`src/rtl/rgb_compare_pwm.sv`:
```
// Unsigned A/B comparator that drives one RGB LED with the result colour.
// Brightness comes from a free-running PWM counter. An optional blink gate toggles every BLINK_PERIODS PWM periods.
module rgb_compare_pwm #(
  parameter int WIDTH         = 4,
  parameter int PWM_BITS      = 4,
  parameter int BLINK_PERIODS = 8
) (
  input  logic                clk,
  input  logic                rst_n,
  input  logic [WIDTH-1:0]    a,
  input  logic [WIDTH-1:0]    b,
  input  logic                in_valid,
  input  logic [PWM_BITS-1:0] duty,
  input  logic                blink_en,
  input  logic                clear,
  output logic                red,
  output logic                green,
  output logic                blue,
  output logic [1:0]          cmp_code,
  output logic                active
);

  typedef enum logic {
    S_IDLE,
    S_ACTIVE
  } state_t;

  localparam int PC_W = (BLINK_PERIODS > 1) ? $clog2(BLINK_PERIODS) : 1;

  localparam logic [1:0] CODE_NONE  = 2'b00;
  localparam logic [1:0] CODE_RED   = 2'b01;
  localparam logic [1:0] CODE_GREEN = 2'b10;
  localparam logic [1:0] CODE_BLUE  = 2'b11;

  state_t              r_state;
  logic [1:0]          r_cmp_code;
  logic [PWM_BITS-1:0] r_duty_q;
  logic [PWM_BITS-1:0] r_pwm_cnt;
  logic [PC_W-1:0]     r_period_cnt;
  logic                r_phase;

  logic w_wrap;
  logic w_accept;
  logic w_pwm_on;
  logic w_lit;

  function automatic logic [1:0] compare_code(input logic [WIDTH-1:0] x,
                                              input logic [WIDTH-1:0] y);
    if (x > y)       return CODE_RED;
    else if (x == y) return CODE_GREEN;
    else             return CODE_BLUE;
  endfunction

  assign w_wrap   = (r_pwm_cnt == '1);
  // clear has priority: a simultaneous load is dropped entirely.
  assign w_accept = in_valid && !clear;

  // NOTE: all state uses non-blocking assignments so every register sees pre-edge values; blocking here would create order-dependent races.
  always_ff @(posedge clk or negedge rst_n) begin
    if (!rst_n) begin
      r_state      <= S_IDLE;
      r_cmp_code   <= CODE_NONE;
      r_duty_q     <= '0;
      r_pwm_cnt    <= '0;
      r_period_cnt <= '0;
      r_phase      <= 1'b1;
    end else begin
      r_pwm_cnt <= r_pwm_cnt + PWM_BITS'(1);

      if (clear) begin
        r_state    <= S_IDLE;
        r_cmp_code <= CODE_NONE;
        r_duty_q   <= '0;
      end else if (in_valid) begin
        r_state    <= S_ACTIVE;
        r_cmp_code <= compare_code(a, b);
        r_duty_q   <= duty;
      end

      // A load restarts the blink sequence in the visible phase.
      if (w_accept) begin
        r_period_cnt <= '0;
        r_phase      <= 1'b1;
      end else if (w_wrap) begin
        if (r_period_cnt == PC_W'(BLINK_PERIODS - 1)) begin
          r_period_cnt <= '0;
          r_phase      <= ~r_phase;
        end else begin
          r_period_cnt <= r_period_cnt + PC_W'(1);
        end
      end
    end
  end

  // Outputs decode registered state and blink_en only.
  assign w_pwm_on = (r_pwm_cnt < r_duty_q);
  assign active   = (r_state == S_ACTIVE);
  assign cmp_code = r_cmp_code;
  assign w_lit    = active && w_pwm_on && (!blink_en || r_phase);
  assign red      = w_lit && (r_cmp_code == CODE_RED);
  assign green    = w_lit && (r_cmp_code == CODE_GREEN);
  assign blue     = w_lit && (r_cmp_code == CODE_BLUE);

endmodule
```
`config.mk`:
```
export PLATFORM = asap7
export DESIGN_NAME = rgb_compare_pwm
export DESIGN_NICKNAME = d
export VERILOG_FILES = /design/src/rtl/rgb_compare_pwm.sv
export SDC_FILE = /design/constraint.sdc
export NUM_CORES = 1
export LEC_CHECK = 0
export BUFFER_PORTS_ARGS = -buffer_cell BUFx2_ASAP7_75t_R
export CAP_MARGIN = 20
export CELL_PAD_IN_SITES_DETAIL_PLACEMENT = 0
export CELL_PAD_IN_SITES_GLOBAL_PLACEMENT = 1
export CORE_AREA = 1 1 5.6 8
export CORNER = BC
export CTS_CLUSTER_DIAMETER = 30
export CTS_CLUSTER_SIZE = 16
export DETAILED_ROUTE_END_ITERATION = 16
export DIE_AREA = 0 0 6.6 9
export PLACE_DENSITY = 0.87
export SYNTH_ARGS = -nofsm -noshare
export SYNTH_HDL_FRONTEND = slang
export SYNTH_SLANG_ARGS = --single-unit
export TNS_END_PERCENT = 5
```
`constraint.sdc`:
```
# times in ps, capacitances in fF
create_clock -name clk -period 420 [get_ports clk]
set_input_delay 21 -clock clk [delete_from_list [all_inputs] [get_ports clk]]
set_output_delay 21 -clock clk [all_outputs]
set_load 1 [all_outputs]
```
==> impl_metrics.toml <==
[setup_path]
start_kind = "flop"
r2r-start = "r_pwm_cnt[0]"
critPathRequiredTime_ps = 399
critPathMaxFanout = 6
critPathTopFamily = "compound AO/OA/AOI/OAI gates"
crit_arrival_ps = 177
endpoint_kind = "output pin"
path_buf_inv = 1
path_cells = "OA211x2 -> OA22x2 -> OA21x2 -> BUFx2"
crit_start = "r_pwm_cnt[0]"
slowest_stage = "DFFASRHQNx1"
path_class = "flop to output pin"
worst_path_largest_cell_delay_ps = 58

[timing]
slew_headroom = 0.811
tns_ps = 0
slew_viol_final = 0
finalHoldViolCount = 0
finalCritPeriodShare = 0.471
rsz0062_at_grt = "no"
min_period_ps = 198
fin_ws_ps = 222
whs_ps = 3.22
fin_skew_ps = 2.20
worst_slew_pin_slew_ps = 60.6
timing.fmax_mhz = 5050
final-setup-viol-count = 0

[global_route]
grt.total_usage = 0.0510
grt_pass1_wl_um = 370
grt_pass1_vias = 875
grt_overflow_total = 0
grt_max_degree = 16

[place]
dp_hpwl_um = 188
dp_cells = 167
place_ws_ps = 250
place_congestion = 0.499
portBuffers = 22

[power_and_ir_drop]
irDropWorstVdd_uv = 2890
p_leak_nw = 7.63
p_per_area_mw_per_mm2 = 6400

[die]
floorplan.initialDensity = 0.404
num_rows = 25
ioPinCount = 23
core_um2 = 30.6
die_width_um = 6.60
die_area_um2 = 59.4
die-height_um = 9

[drt]
drt_wl_total_um = 216
viasPerCell = 4.75
vias = 821
antenna_left = 0
firstDrtPassIters = 2
routedWlPerCell_um = 1.25
route.detailed.drc = 0
drtIter0Drc = 28

[clock_tree]
cts_hold_buffers = 2
cts_setup_buffers = 0
h-tree-depth = 1
cts_buffer_depth = 2
path_clk_slew_ps = 19
cts_tree = "built"
ctsResizeCount = 0
cts.sinks = 15
root_buffer = "BUFx2"
numCtsBuffers = 3
clock_latency_ps = 32

[cells_and_area]
utilization = 0.543
layout.cells.non_filler = 173
n_antenna_cell = 0
drive_gt1_frac = 0.439
nets = 141
syn2layout_area_growth_pct = 34.6

[yosys]
synth_area_leaders = "DFFASRHQNx1, OA211x2, XNOR2x2, NAND2x1, INVx1"
synth.distinct_cells = 24
yosysMostFrequentCell = "DFFASRHQNx1"
syn_area_um2 = 12.4
synth_commonest_cells = "DFFASRHQNx1, INVx1, NAND2x1"
yosysTopAreaCellShare = 0.460
syn-mean-instance-area_um2 = 0.153
yosysSeqAreaShare = 0.460
ys_ff_latch = 15
yosys_warnings = 1
synth-async-reset-ratio = 1.00
synth_area_leader_cell = "DFFASRHQNx1"
ys.flop_type = "DFFASRHQNx1"
postSynthCellCount = 81

[worst_hold_path]
hp-class = "primary input to async pin"

[outcome]
status = "finished clean"

[run]
maxCapViolCount = 0
power breakdown:
part	internal, W	switching, W
combinational	0.0000118	0.0000108
sequential	0.0000393	0.00000178
clock	0.0000256	0.0000172
layout by cell type (no fill, tap or decap), types with 3 or more instances in the layout:
master / instances
INVx1: 13
DFFASRHQNx1: 15
BUFx2: 27
XOR2x2: 3
XNOR2x2: 4
NAND2x1: 7
OA211x2: 6
AND3x1: 5
TIEHIx1: 15
AND2x2: 4
OAI21x1: 3
OA21x2: 5
path summary, 6_finish.rpt:
check	to	slack [ps]	cells past startpoint
max	blue	222	4
min	r_period_cnt[0]	3	2
max reg2reg	r_phase	247	4
min reg2reg	r_pwm_cnt[0]	42	0
max in group asynchronous	r_phase	390	2
min in group clk	active	6	2
worst reg2reg max path: cells and delay by family (launching register included):
kind | cells | stage delay (ps)
AND/OR/NAND/NOR | 3 | 84
flip-flops | 1 | 58
XOR/XNOR | 1 | 18
per-stage QoR:
step	cell area [um^2]	total power, W
after floorplan	13.0	0.0000564
after global placement	16.0	0.0000642
after detailed placement	16.0	0.0000645
after CTS	16.6	0.000107
after global routing	16.6	0.000111
final	16.6	0.000107
layer usage:
layer / wire [um] / GRT usage / vias up
M7: 0 / 0 / -
M1: - / - / 343
M4: 21 / 0.0245 / 7
M6: 0 / 0 / 0
M2: 68 / 0.0873 / 439
M3: 113 / 0.107 / 32
M5: 12 / 0.0309 / 0
final cells by class:
| class | count | area, um^2 |
|---|---|---|
| tap | 50 | 1.46 |
| clock buffer | 4 | 0.452 |
| sequential | 15 | 5.69 |
| fill | 182 | 14.0 |
| inverter | 13 | 0.569 |
| multi-input combinational | 52 | 6.07 |
| timing repair buffer | 24 | 1.75 |
| tie | 15 | 0.656 |
logic make-up (layout without fill, tap and decap cells):
kind of cell	after synthesis	count (layout)	synth area share
buffers and inverters	13	41	0.0460
AND/OR/NAND/NOR	23	23	0.166
AO/OA/AOI/OAI	21	21	0.219
XOR/XNOR	8	8	0.105
flip-flops	15	15	0.460
other	1	15	0.00354
flip-flops by register name, indices dropped and copies added, names as in the netlist:
name and flops:
r_period_cnt 3, active 1, r_duty_q 4, r_phase 1, r_pwm_cnt 4, cmp_code 2
Power figures use the tool's default switching activity.
